### src/rtl/seg_display.sv
// rtl/seg_display.sv - CPU-writable 8-digit multiplexed seven-segment display driver
module seg_display #(
  parameter logic [15:0] SCAN_DIV = 16'd50000
) (
  input  logic        clock,
  input  logic        reset,
  input  logic        write_enable,
  input  logic        read_enable,
  input  logic [2:0]  address,
  input  logic [15:0] write_data,
  output logic [15:0] read_data_output,
  output logic [7:0]  digit_sel,
  output logic [7:0]  segments
);

  localparam logic [2:0] ADDR_LOW  = 3'b000;
  localparam logic [2:0] ADDR_HIGH = 3'b010;
  localparam logic [2:0] ADDR_CTRL = 3'b100;
  localparam logic [2:0] ADDR_STAT = 3'b110;

  logic [15:0] low_q;
  logic [15:0] high_q;
  logic [15:0] ctrl_q;
  logic [15:0] cnt_q;
  logic [2:0]  idx_q;

  logic [3:0]  nibble;
  logic [6:0]  glyph;
  logic [7:0]  en_mask;
  logic [7:0]  dp_mask;

  // Active-high gfedcba pattern for a hex digit.
  function automatic logic [6:0] seg7(input logic [3:0] n);
    logic [6:0] p;
    case (n)
      4'h0: p = 7'h3F;
      4'h1: p = 7'h06;
      4'h2: p = 7'h5B;
      4'h3: p = 7'h4F;
      4'h4: p = 7'h66;
      4'h5: p = 7'h6D;
      4'h6: p = 7'h7D;
      4'h7: p = 7'h07;
      4'h8: p = 7'h7F;
      4'h9: p = 7'h6F;
      4'hA: p = 7'h77;
      4'hB: p = 7'h7C;
      4'hC: p = 7'h39;
      4'hD: p = 7'h5E;
      4'hE: p = 7'h79;
      default: p = 7'h71;
    endcase
    return p;
  endfunction

  // CPU register writes; STAT and odd/unlisted addresses are dropped.
  always_ff @(negedge clock or posedge reset) begin
    if (reset) begin
      low_q  <= 16'd0;
      high_q <= 16'd0;
      ctrl_q <= 16'd0;
    end else if (write_enable) begin
      case (address)
        ADDR_LOW:  low_q  <= write_data;
        ADDR_HIGH: high_q <= write_data;
        ADDR_CTRL: ctrl_q <= write_data;
        default:   ;
      endcase
    end
  end

  // Scan timer: each digit slot lasts SCAN_DIV edges, then the index moves on.
  always_ff @(negedge clock or posedge reset) begin
    if (reset) begin
      cnt_q <= 16'd0;
      idx_q <= 3'd0;
    end else if (cnt_q == SCAN_DIV - 16'd1) begin
      cnt_q <= 16'd0;
      idx_q <= idx_q + 3'd1;
    end else begin
      cnt_q <= cnt_q + 16'd1;
    end
  end

  // Combinational readback; zero when not reading so the bus sees no stale data.
  always_comb begin
    read_data_output = 16'd0;
    if (read_enable) begin
      case (address)
        ADDR_LOW:  read_data_output = low_q;
        ADDR_HIGH: read_data_output = high_q;
        ADDR_CTRL: read_data_output = ctrl_q;
        ADDR_STAT: read_data_output = {13'd0, idx_q};
        default:   read_data_output = 16'd0;
      endcase
    end
  end

  // Pick the nibble of the digit currently in its scan slot.
  always_comb begin
    nibble = 4'h0;
    case (idx_q)
      3'd0: nibble = low_q[3:0];
      3'd1: nibble = low_q[7:4];
      3'd2: nibble = low_q[11:8];
      3'd3: nibble = low_q[15:12];
      3'd4: nibble = high_q[3:0];
      3'd5: nibble = high_q[7:4];
      3'd6: nibble = high_q[11:8];
      default: nibble = high_q[15:12];
    endcase
  end

  // Drive anodes and cathodes from registered state only; disabled digits stay dark.
  always_comb begin
    en_mask   = ctrl_q[7:0];
    dp_mask   = ctrl_q[15:8];
    glyph     = seg7(nibble);
    digit_sel = 8'hFF;
    segments  = 8'hFF;
    if (en_mask[idx_q]) begin
      digit_sel = ~(8'b1 << idx_q);
      segments  = ~{dp_mask[idx_q], glyph};
    end
  end

endmodule

### config.mk
export PLATFORM = asap7
export DESIGN_NAME = seg_display
export DESIGN_NICKNAME = d
export VERILOG_FILES = /design/src/rtl/seg_display.sv
export SDC_FILE = /design/constraint.sdc
export NUM_CORES = 1
export LEC_CHECK = 0
export BUFFER_PORTS_ARGS = -buffer_cell BUFx3_ASAP7_75t_R
export CORE_MARGIN = 0.5
export CORE_UTILIZATION = 35
export CORNER = TC
export DETAILED_ROUTE_END_ITERATION = 10
export GPL_TIMING_DRIVEN = 0
export PLACE_DENSITY = 0.61
export SLEW_MARGIN = 20
export SYNTH_ARGS = -nofsm -noshare
export SYNTH_HDL_FRONTEND = slang
export SYNTH_SLANG_ARGS = --single-unit
### constraint.sdc
# times in ps, capacitances in fF
create_clock -name clock -period 334 [get_ports clock]
set_clock_uncertainty 5 [all_clocks]
set_input_delay 33.4 -clock clock [delete_from_list [all_inputs] [get_ports clock]]
set_output_delay 33.4 -clock clock [all_outputs]
set_load 2 [all_outputs]
## Word level (Yosys, flattened, before mapping)

Memories as Yosys holds them, arrays and structs flattened.
Cells that the tools add are included.

| storage, ports and cells | value |
|---|---|
| flip-flop bits (word level) | 67 |
| memory bits (read-only) | 112 |
| output and inout port bits | 32 |
| memories | 1 |
| bits of input ports | 23 |
| word-level logic and storage cells | 37 |

| operators by class | value |
|---|---|
| bitwise operators | 2 |
| equality and inequality tests | 10 |
| muxes and demuxes | 10 |
| $add $sub $neg | 2 |
| shift-type cells | 1 |
| reductions and logical operators | 5 |
| order comparisons | 1 |

Memory list:

| name | words | bits a word | rd ports | clocked after Yosys merged registers in | wr ports | RTL line | text |
|---|---|---|---|---|---|---|---|
| (name not given) | 16 | 7 | 1 | 0 | 0 | 35 | `case (n)` |

Operators by type and width:

| cell | count |
|---|---|
| $pmux 16 s4 | 1 |
| $mux 16 | 2 |
| $pmux 4 s7 | 1 |
| $add 16x1->16 const B | 1 |
| $eq 16x16->1 const B | 1 |
| $mux 8 | 2 |
| $not 8->8 | 2 |
| $eq 3x3->1 const B | 5 |
| $eq 3x2->1 const B | 3 |
| $shl 1x3->8 const A | 1 |
| $bmux 1 s3 | 2 |
| $logic_not 3->1 | 2 |
| $reduce_and 2->1 | 3 |
| $lt 3x4->1 const B | 1 |
| $add 3x1->3 const B | 1 |
| $eq 3x1->1 const B | 1 |
| $mux 1 | 2 |

## Logic depth before layout (Yosys ltp)

Gate-level depths: netlist of the first run.
An unclocked memory read counts as a cell.

| depth | value |
|---|---|
| depth after elaboration | 5 |
| depth in mapped cells | 9 |
| mapped depth without buffers | 7 |

==> run summary, run 1 <==
Overall die area - 197 µm²
Final worst-path setup slack - -281 ps
Power density cells - 9580 nW/µm²
Worst relative slew slack - 28.7%
Number of distinct library cell variants in the gate-level netlist after synthesis - 29
Post-synthesis to final-layout area growth - 38.4%
Netlist area before placement - 59.6 µm²
Number of top-level pins - 55
Count of unresolved DRC violations after routing - 0
Quantity of hold-fixing buffers added after cts - 0
Number of pins exceeding their max-slew limit in the final report - 0
Final hold vios - 0
Rows - 48
Clock tree from TritonCTS - done
Finish-stage setup viols - 40
Net count of the finished layout - 679
Dominant synthesized flop cell - DFFASRHQNx1_ASAP7_75t_R
Die H - 14.0 µm
Clock slew seen by the registers of the worst setup and hold paths - 12 ps
Largest net degree at the start of global routing - 68
Number of levels the H-tree was split into - 3
Routed via count - 5016
Final antenna diode count - 0
Cts bufs inserted - 9
Final GP Congestion - 0.550
Buffer cell driving the clock tree root - BUFx4_ASAP7_75t_R
Max-capacitance violation count - 0
Via count of the first global-routing pass - 4737
Critical path capture point type - output port
Die Span X - 14.0 µm
Clock latency of the later-clocked register in the worst-skew pair - 83 ps
Largest buffer count on any clock path - 2
Antenna-violating nets left - 0
Maximum fanout along the worst path - 5
Unrepaired setup endpoints after global routing - true
Number of sinks driven by the clock tree - 67
Post-detailed-routing wire length - 1570 µm
Number of buffer cells added on primary ports - 53
Failing checks - setup timing
First-pass GRT wire length - 2390 µm
Worst slew pin tran - 228 ps
Synth Area per Inst - 0.143 µm²
Initial DRT Pass Iterations - 4
Worst hold-check path type - flip-flop to flip-flop
Gate Count Post-Synth - 418
Half-perimeter wire length after detailed placement - 1090 µm
Overall global routing resource usage - 9.96%
CP Data Arrival Time - 576 ps
Yosys Warn Count - 1
Fraction of synthesis flops using an asynchronous set or reset pin - 100%
Hold Slack - 66.3 ps
Share of post-route cells with drive strength above 1 - 45.0%
Share of the synthesized area in the top cell type - 42.6%
Per-cell routed wire length - 2.08 µm
Max rail drop VDD - 2400 µV
Run status - complete, but fails checks
Kind of start point of the critical path - flip-flop
Largest cells by area after synthesis - DFFASRHQNx1_ASAP7_75t_R 43%, OA21x2_ASAP7_75t_R 8.7%, NAND2x1_ASAP7_75t_R 8.7%, AND2x2_ASAP7_75t_R 6.2%, OR3x1_ASAP7_75t_R 4.5%
Top cell type by total area after synthesis - DFFASRHQNx1_ASAP7_75t_R
Required time at the endpoint of the critical path - 296 ps
1st-iter DRT viols - 97
Standard cell core area - 168 µm²
Crit Path Class - flip-flop to output port
Overflow left after global routing - 0
Worst setup slack after placement - -207 ps
Routed vias/inst - 6.63
Number of register bits inferred by synthesis - 67
Effective utilization at floorplan - 35.5%
Leakage power - 72.6 nW
Fraction of the yosys area taken by sequential cells - 42.6%
worst max-delay path, cell delays in order (launching register included):
cell and delay [ps]:
DFFASRHQNx1_ASAP7_75t_R 77, BUFx3_ASAP7_75t_R 34, OR3x1_ASAP7_75t_R 30, OA211x2_ASAP7_75t_R 37, NOR2x1_ASAP7_75t_R 15, OR3x2_ASAP7_75t_R 27, XNOR2x2_ASAP7_75t_R 38, AO221x1_ASAP7_75t_R 28
AO21x1_ASAP7_75t_R 22, BUFx3_ASAP7_75t_R 19
routing by layer:
| layer | vias up | global-route usage, % | wire, µm |
|---|---|---|---|
| M3 | 291 | 20.3 | 790 |
| M5 | 2 | 3.73 | 57 |
| M6 | 0 | 0 | 0 |
| M1 | 1873 | - | - |
| M4 | 78 | 3.20 | 137 |
| M7 | - | 0 | 0 |
| M2 | 2772 | 21.6 | 587 |
path summary, 6_finish.rpt:
kind,from,to,slack [ps],cells past startpoint
worst max-delay path,idx_q[1]$_DFFE_NP0P_,segments[0],-281,9
worst min-delay path,cnt_q[0]$_DFF_NP0_,cnt_q[0]$_DFF_NP0_,66,1
worst max register to register,cnt_q[3]$_DFF_NP0_,cnt_q[15]$_DFF_NP0_,-6,7
worst min register to register,cnt_q[0]$_DFF_NP0_,cnt_q[0]$_DFF_NP0_,66,1
max in group asynchronous,reset,high_q[14]$_DFFE_NP0P_,107,2
min in group asynchronous,reset,ctrl_q[3]$_DFFE_NP0P_,150,2
cell families after synthesis:
group	synth area share (%)
and+or+nand+nor	26.1
buffers and inverters	4.18
adders and majority gates	0.220
xor gates and xnor gates	3.23
other	0.0734
DFF	42.6
AOI/OAI and AO/OA	23.6
through the flow:
stage	util, %	instances	instance area (µm²)	setup TNS, ps	total power (W)
2_1_floorplan	-	484	65.4	-3723	0.000501
3_3_place_gp	43.4	633	72.9	-6573	0.000551
3_5_place_dp	43.4	633	72.9	-6585	0.000554
4_1_cts	48.2	744	81.0	-5720	0.000781
5_1_grt	49.1	756	82.5	-6029	0.000825
6_report	49.1	756	82.5	-5690	0.000791
where the power goes:
| part | internal (W) | switching [W] |
|---|---|---|
| Clock | 0.0000933 | 0.000167 |
| Sequential | 0.000241 | 0.0000382 |
| Combinational | 0.000148 | 0.000104 |
state kept, by name, indices dropped and copies added (netlist names):
name    count
high_q     16
ctrl_q     16
idx_q       3
cnt_q      16
low_q      16
cells in the mapped netlist, types with 7 or more instances:
master                    n
AO21x1_ASAP7_75t_R       25
DFFASRHQNx1_ASAP7_75t_R  67
OR4x1_ASAP7_75t_R         8
NOR2x1_ASAP7_75t_R       10
OR2x2_ASAP7_75t_R        11
NAND2x1_ASAP7_75t_R      59
OA211x2_ASAP7_75t_R       9
INVx1_ASAP7_75t_R        13
AND2x2_ASAP7_75t_R       42
OA21x2_ASAP7_75t_R       51
OAI21x1_ASAP7_75t_R       7
BUFx2_ASAP7_75t_R        25
OAI22x1_ASAP7_75t_R      13
OR3x1_ASAP7_75t_R        31
area by class of cell:
type,count,area [µm²]
clock buffer,9,0.919
inverter,12,0.656
buffer,26,3.89
tie,67,2.93
multi-input combinational,311,32.9
tap,96,2.80
sequential,67,25.4
fill,906,85.5
clock inverter,73,4.14
timing repair buffer,95,8.88
repair_timing:
action                     in CTS  in global routing
resized for setup              10                  8
gates cloned                    1                  1
setup buffers                  29                 11
pin swaps                      15                  9
hold endpoints to repair        0                  0
setup endpoints to repair      49                 37
cell usage in the layout (no fill, tap or decap), types with 2 or more instances in the layout:
| cell | n |
|---|---|
| OA22x2_ASAP7_75t_R | 5 |
| OA222x2_ASAP7_75t_R | 3 |
| CKINVDCx5p33_ASAP7_75t_R | 3 |
| OAI22x1_ASAP7_75t_R | 13 |
| AO221x1_ASAP7_75t_R | 6 |
| BUFx6f_ASAP7_75t_R | 21 |
| OR5x1_ASAP7_75t_R | 3 |
| AND3x1_ASAP7_75t_R | 6 |
| OAI21x1_ASAP7_75t_R | 7 |
| OR3x1_ASAP7_75t_R | 29 |
| NAND2x2_ASAP7_75t_R | 17 |
| AND2x4_ASAP7_75t_R | 3 |
| INVx3_ASAP7_75t_R | 3 |
| AND2x2_ASAP7_75t_R | 39 |
| AOI211x1_ASAP7_75t_R | 3 |
| OR4x1_ASAP7_75t_R | 8 |
| INVx1_ASAP7_75t_R | 73 |
| OA211x2_ASAP7_75t_R | 9 |
| BUFx12f_ASAP7_75t_R | 6 |
| BUFx3_ASAP7_75t_R | 86 |
| NOR2x1_ASAP7_75t_R | 10 |
| XNOR2x2_ASAP7_75t_R | 6 |
| DFFASRHQNx1_ASAP7_75t_R | 67 |
| NAND2x1_ASAP7_75t_R | 42 |
| OA21x2_ASAP7_75t_R | 51 |
| AO21x1_ASAP7_75t_R | 25 |
| BUFx2_ASAP7_75t_R | 7 |
| BUFx4_ASAP7_75t_R | 10 |
| OR3x2_ASAP7_75t_R | 2 |
| AND4x1_ASAP7_75t_R | 2 |
| XOR2x2_ASAP7_75t_R | 6 |
| OR2x2_ASAP7_75t_R | 11 |
| INVx2_ASAP7_75t_R | 4 |
| TIEHIx1_ASAP7_75t_R | 67 |
No activity file was read; power rests on OpenSTA's default activity.
==> run 2, diff against run 1 <==
Settings changed: CAP_MARGIN set to 20, CORE_UTILIZATION 35 to 53, PLACE_DENSITY 0.61 to 0.83.
==> run 2 against run 1 <==
The flow still finishes with violations (setup timing); register-to-register slack lost 3 ps; cell count grew 0.40%; total power grew 4.6%; hold slack lost 2.0 ps; sequential share of layout area shrank 0.80 points; largest cell class unchanged; largest power group is now the clock network.
==> run summary, run 2 (synthesis gave the netlist of run 1 again) <==
Power density cells - 9770 nW/µm²
Worst relative slew slack - 33.3%
Via count of the first global-routing pass - 5133
Largest net degree at the start of global routing - 68
Clock tree from TritonCTS - done
Count of unresolved DRC violations after routing - 0
Overall die area - 135 µm²
Final antenna diode count - 0
Depth of the worst register-to-register path - 7
Antenna-violating nets left - 0
Clock slew seen by the registers of the worst setup and hold paths - 16 ps
Sum of internal, switching and leakage power - 0.000827 W
Max-capacitance violation count - 0
Slowest cell on crit path - DFFASRHQNx1_ASAP7_75t_R
Clock latency of the later-clocked register in the worst-skew pair - 81 ps
Max rail drop VDD - 5600 µV
Stage delay of the slowest cell on the critical path - 61 ps
Largest buffer count on any clock path - 2
Overflow left after global routing - 0
Unrepaired setup endpoints after global routing - true
CP Data Arrival Time - 569 ps
Cts bufs inserted - 9
Post-detailed-routing wire length - 1610 µm
Number of pins exceeding their max-slew limit in the final report - 0
Number of levels the H-tree was split into - 3
Quantity of hold-fixing buffers added after cts - 0
Final worst-path setup slack - -274 ps
Commonest cells after routing, fill and taps aside - 100 x BUFx3_ASAP7_75t_R, 75 x INVx1_ASAP7_75t_R, 67 x DFFASRHQNx1_ASAP7_75t_R, 67 x TIEHIx1_ASAP7_75t_R, 51 x OA21x2_ASAP7_75t_R
Required time at the endpoint of the critical path - 296 ps
Worst hold-check path type - flip-flop to flip-flop
Non-filler instance count after layout - 759
Rows - 39
Leakage power - 80.0 nW
Share of post-route cells with drive strength above 1 - 46.3%
Routed via count - 5425
Placed Cells incl. Taps - 615
Initial DRT Pass Iterations - 5
Final hold vios - 0
First-pass GRT wire length - 2430 µm
Kind of start point of the critical path - flip-flop
Commonest non-fill, non-tap cell in the layout - BUFx3_ASAP7_75t_R
Crit Path Class - flip-flop to output port
Number of top-level pins - 55
Standard cell core area - 111 µm²
Worst slew pin tran - 213 ps
Net count of the finished layout - 699
Overall global routing resource usage - 14.4%
Final GP Congestion - 0.677
Number of sinks driven by the clock tree - 67
Buffer cell driving the clock tree root - BUFx2_ASAP7_75t_R
1st-iter DRT viols - 94
Number of fill cells in the layout - 535
Die H - 11.6 µm
Die Span X - 11.6 µm
Half-perimeter wire length after detailed placement - 1020 µm
Routed vias/inst - 7.15
Post-synthesis to final-layout area growth - 42.1%
Number of buffer cells added on primary ports - 53
Finish-stage setup viols - 36
Run status - complete, but fails checks
Effective utilization at floorplan - 53.8%
Failing checks - setup timing
Cells on Worst Hold Path - 1
Critical path capture point type - output port
Per-cell routed wire length - 2.11 µm
Cells along the critical path - BUFx6f -> INVx2 -> BUFx6f -> AO21x1 -> OA22x2 -> OA21x2 -> XNOR2x2 -> AO221x1 -> AO21x1 -> BUFx3
Maximum fanout along the worst path - 6
[run 2: changes by cell type in the layout (fill, tap and decap cells not counted), sizes merged]
cell	before	now
BUF	130	152
CKINVDC	3	1
INV	82	83
[run 2: worst max-delay path, delay by kind of cell, from the launching register on]
kind            cells  cell delay (ps)
flops               1               61
buf+inv             4               82
xor+xnor            1               39
compound gates      5              133
[run 2: per-stage QoR]
step                hold WS (ps)  cell area [µm²]  utilization (%)  setup TNS [ps]  setup WS [ps]
floorplan                   50.5             65.4                -           -3723           -170
CTS                         63.6             82.7             74.6           -5570           -265
finish                      64.3             84.7             76.4           -5694           -274
global route                65.7             84.7             76.4           -6035           -282
detailed placement          53.9             72.4             65.3           -6431           -203
global placement            52.2             72.4             65.3           -6354           -204
[run 2: path summary, 6_finish.rpt]
path,from,end,slack [ps]
setup / recovery,idx_q[0]$_DFFE_NP0P_,segments[0],-274
hold / removal,cnt_q[0]$_DFF_NP0_,cnt_q[0]$_DFF_NP0_,64
setup reg to reg,cnt_q[1]$_DFF_NP0_,cnt_q[15]$_DFF_NP0_,-9
hold reg to reg,cnt_q[0]$_DFF_NP0_,cnt_q[0]$_DFF_NP0_,64
max in group asynchronous,reset,ctrl_q[0]$_DFFE_NP0P_,113
min in group asynchronous,reset,ctrl_q[12]$_DFFE_NP0P_,146
[run 2: power by group]
part / switching, W / internal [W] / total, W
Clock: 0.000163 / 0.000121 / 0.000284
Combinational: 0.000108 / 0.000156 / 0.000264
Sequential: 0.0000385 / 0.000240 / 0.000279
Total: 0.000310 / 0.000517 / 0.000827
[run 2: metal layers]
layer	routed length (µm)	track usage, %	up-vias
M5	61	5.26	0
M4	244	5.48	106
M6	0	0	0
M3	809	28.8	539
M1	-	-	1914
M7	0	0	-
M2	489	31.7	2866
[run 2: repair_timing]
action	CTS	global route
pin swaps	19	19
gates cloned	4	0
endpoints found under the setup margin	49	36
setup buffers	43	18
resized for setup	21	12
[run 2: final cells by class]
cell class | instances | area (µm²) | share of cell area, %
Multi-Input combinational cell | 311 | 33.1 | 39.1
Sequential cell | 67 | 25.4 | 30.0
Timing Repair Buffer | 114 | 11.0 | 13.0
Buffer | 26 | 4.24 | 5.01
Clock inverter | 71 | 3.44 | 4.06
Tie cell | 67 | 2.93 | 3.46
Tap cell | 78 | 2.27 | 2.69
Clock buffer | 12 | 1.50 | 1.77
Inverter | 12 | 0.700 | 0.826
Timing Repair inverter | 1 | 0.0437 | 0.0517
==> run 3, diff against run 2 <==
--- a/config.mk
+++ b/config.mk
@@ -14,4 +14,5 @@
 export GPL_TIMING_DRIVEN = 0
 export PLACE_DENSITY = 0.83
+export SETUP_SLACK_MARGIN = 5.0
 export SLEW_MARGIN = 20
 export SYNTH_ARGS = -nofsm -noshare
==> constraint.sdc (replaced) <==
# times in ps, capacitances in fF
create_clock -name clock -period 334 [get_ports clock]
set_clock_uncertainty 5 [all_clocks]
set_input_delay 16.7 -clock clock [delete_from_list [all_inputs] [get_ports clock]]
set_output_delay 16.7 -clock clock [all_outputs]
set_load 2 [all_outputs]
==> run 3 against run 2 <==
The run still ends with setup timing unresolved; largest cell class unchanged; flip-flop and latch count is the same; critical path type unchanged; global-route usage shrank 0.70 points; setup slack gained 8.7 ps; die area is the same; register-to-register slack is essentially flat; cell count shrank 1.8%; non-clock buffer count shrank 13; utilization shrank 1.6 points.
==> run summary, run 3 (synthesis gave the netlist of run 1 again) <==
Largest buffer count on any clock path - 2
Final hold vios - 0
Largest net degree at the start of global routing - 68
Max-capacitance violation count - 0
Finish-stage setup viols - 33
Effective utilization at floorplan - 53.8%
Die Span X - 11.6 µm
Rows - 39
Routed via count - 5206
Number of buffer cells added on primary ports - 53
Crit Path Class - flip-flop to output port
Area of all placed cells without fillers - 82.9 µm²
Required time at the endpoint of the critical path - 312 ps
Critical path capture point type - output port
First-pass GRT wire length - 2320 µm
Net count of the finished layout - 685
Post-detailed-routing wire length - 1510 µm
Clock latency of the later-clocked register in the worst-skew pair - 81 ps
Placed Cells incl. Taps - 615
Number of levels the H-tree was split into - 3
Number of fill cells in the layout - 509
CP Data Arrival Time - 577 ps
Failing checks - setup timing
Finished Core Util - 74.8%
Overall die area - 135 µm²
Buf+Inv Stages, Crit Path - 2
Maximum fanout along the worst path - 10
Non-filler instance count after layout - 745
Unrepaired setup endpoints after global routing - true
Standard cell core area - 111 µm²
Worst slew pin tran - 215 ps
Buffer cell driving the clock tree root - BUFx2_ASAP7_75t_R
Slowest cell on crit path - DFFASRHQNx1_ASAP7_75t_R
Worst setup slack after placement - -187 ps
Category of cells accounting for the largest share of critical-path delay - simple AND/OR/NAND/NOR gates
Die H - 11.6 µm
Clock slew seen by the registers of the worst setup and hold paths - 17 ps
Worst hold-check path type - flip-flop to flip-flop
Area of combinational cells with multiple inputs - 33.0 µm²
Sequential standard cell area - 25.4 µm²
Area after DPL - 72.4 µm²
Clock tree from TritonCTS - done
Share of post-route cells with drive strength above 1 - 45.6%
Final antenna diode count - 0
Half-perimeter wire length after detailed placement - 1010 µm
Via count of the first global-routing pass - 4940
Kind of start point of the critical path - flip-flop
Count of unresolved DRC violations after routing - 0
Final GP Congestion - 0.648
Hold Slack - 69.0 ps
Leakage power - 76.2 nW
Post-synthesis to final-layout area growth - 39.1%
Cts bufs inserted - 9
Number of top-level pins - 55
Number of sinks driven by the clock tree - 67
Cells along the critical path - BUFx6f -> NAND2x2 -> OA33x2 -> AND4x2 -> AND2x4 -> XNOR2x2 -> AO221x1 -> BUFx3
Antenna-violating nets left - 0
Stage delay of the slowest cell on the critical path - 77 ps
Routed vias/inst - 6.99
Initial DRT Pass Iterations - 4
Commonest non-fill, non-tap cell in the layout - BUFx3_ASAP7_75t_R
Number of pins exceeding their max-slew limit in the final report - 0
Run status - complete, but fails checks
1st-iter DRT viols - 98
Overflow left after global routing - 0
Per-cell routed wire length - 2.03 µm
Overall global routing resource usage - 13.7%
Final worst-path setup slack - -265 ps
Power density cells - 10100 nW/µm²
Worst relative slew slack - 32.9%
Max rail drop VDD - 4320 µV
Commonest cells after routing, fill and taps aside - 92 x BUFx3_ASAP7_75t_R, 74 x INVx1_ASAP7_75t_R, 67 x DFFASRHQNx1_ASAP7_75t_R, 67 x TIEHIx1_ASAP7_75t_R, 51 x OA21x2_ASAP7_75t_R
run 3: cell types whose count changed in the layout (fill, tap and decap cells not counted), moves of 3 or more:
cell,before,now
AND2x2_ASAP7_75t_R,34,39
AND2x4_ASAP7_75t_R,8,3
BUFx3_ASAP7_75t_R,100,92
BUFx12f_ASAP7_75t_R,11,8
run 3: metal layers:
metal | wire length, µm | track usage, %
M2 | 490 | 30.5
M3 | 746 | 27.0
M4 | 221 | 5.24
M5 | 53 | 5.23
M6 | 0 | 0
M7 | 0 | 0
run 3: worst min-delay path, delay by kind of cell, from the launching register on:
| family | cells | cell delay, ps |
|---|---|---|
| flip-flops | 1 | 60 |
| AND/OR/NAND/NOR | 2 | 28 |
run 3: repair_timing:
item                                    4_1_cts  5_1_grt
hold buffers                                  0        0
pin swaps                                    12       15
resized for setup                            14        9
cloned                                        1        0
endpoints found under the setup margin       50       37
setup buffers                                34       16
run 3: worst paths after layout:
| check | depth (start not counted) | from | endpoint | slack [ps] |
|---|---|---|---|---|
| min reg2reg | 2 | cnt_q[14]$_DFF_NP0_ | cnt_q[14]$_DFF_NP0_ | 69 |
| min in group asynchronous | 2 | reset | cnt_q[3]$_DFF_NP0_ | 136 |
| min | 2 | cnt_q[14]$_DFF_NP0_ | cnt_q[14]$_DFF_NP0_ | 69 |
| max | 8 | idx_q[1]$_DFFE_NP0P_ | segments[1] | -265 |
| max in group asynchronous | 2 | reset | ctrl_q[2]$_DFFE_NP0P_ | 128 |
| max reg2reg | 7 | cnt_q[1]$_DFF_NP0_ | cnt_q[15]$_DFF_NP0_ | -10 |
run 3: final cells by class:
cell class                      count  share of cell area [%]
Multi-Input combinational cell    311                    39.8
Sequential cell                    67                    30.6
Timing Repair Buffer              101                    11.2
Buffer                             26                    5.12
Clock inverter                     70                    3.80
Tie cell                           67                    3.53
Tap cell                           78                    2.74
Clock buffer                       13                    2.34
Inverter                           12                   0.844
run 3: power by group:
group | switching, W | internal (W)
Sequential | 0.0000386 | 0.000240
Combinational | 0.000104 | 0.000146
Clock | 0.000161 | 0.000149
run 3: per-stage QoR:
step / setup TNS (ps) / power (W)
after CTS: -5098 / 0.000829
after floorplan: -2442 / 0.000501
after detailed placement: -5142 / 0.000552
after global routing: -5489 / 0.000872
after global placement: -5045 / 0.000548
final: -5152 / 0.000839
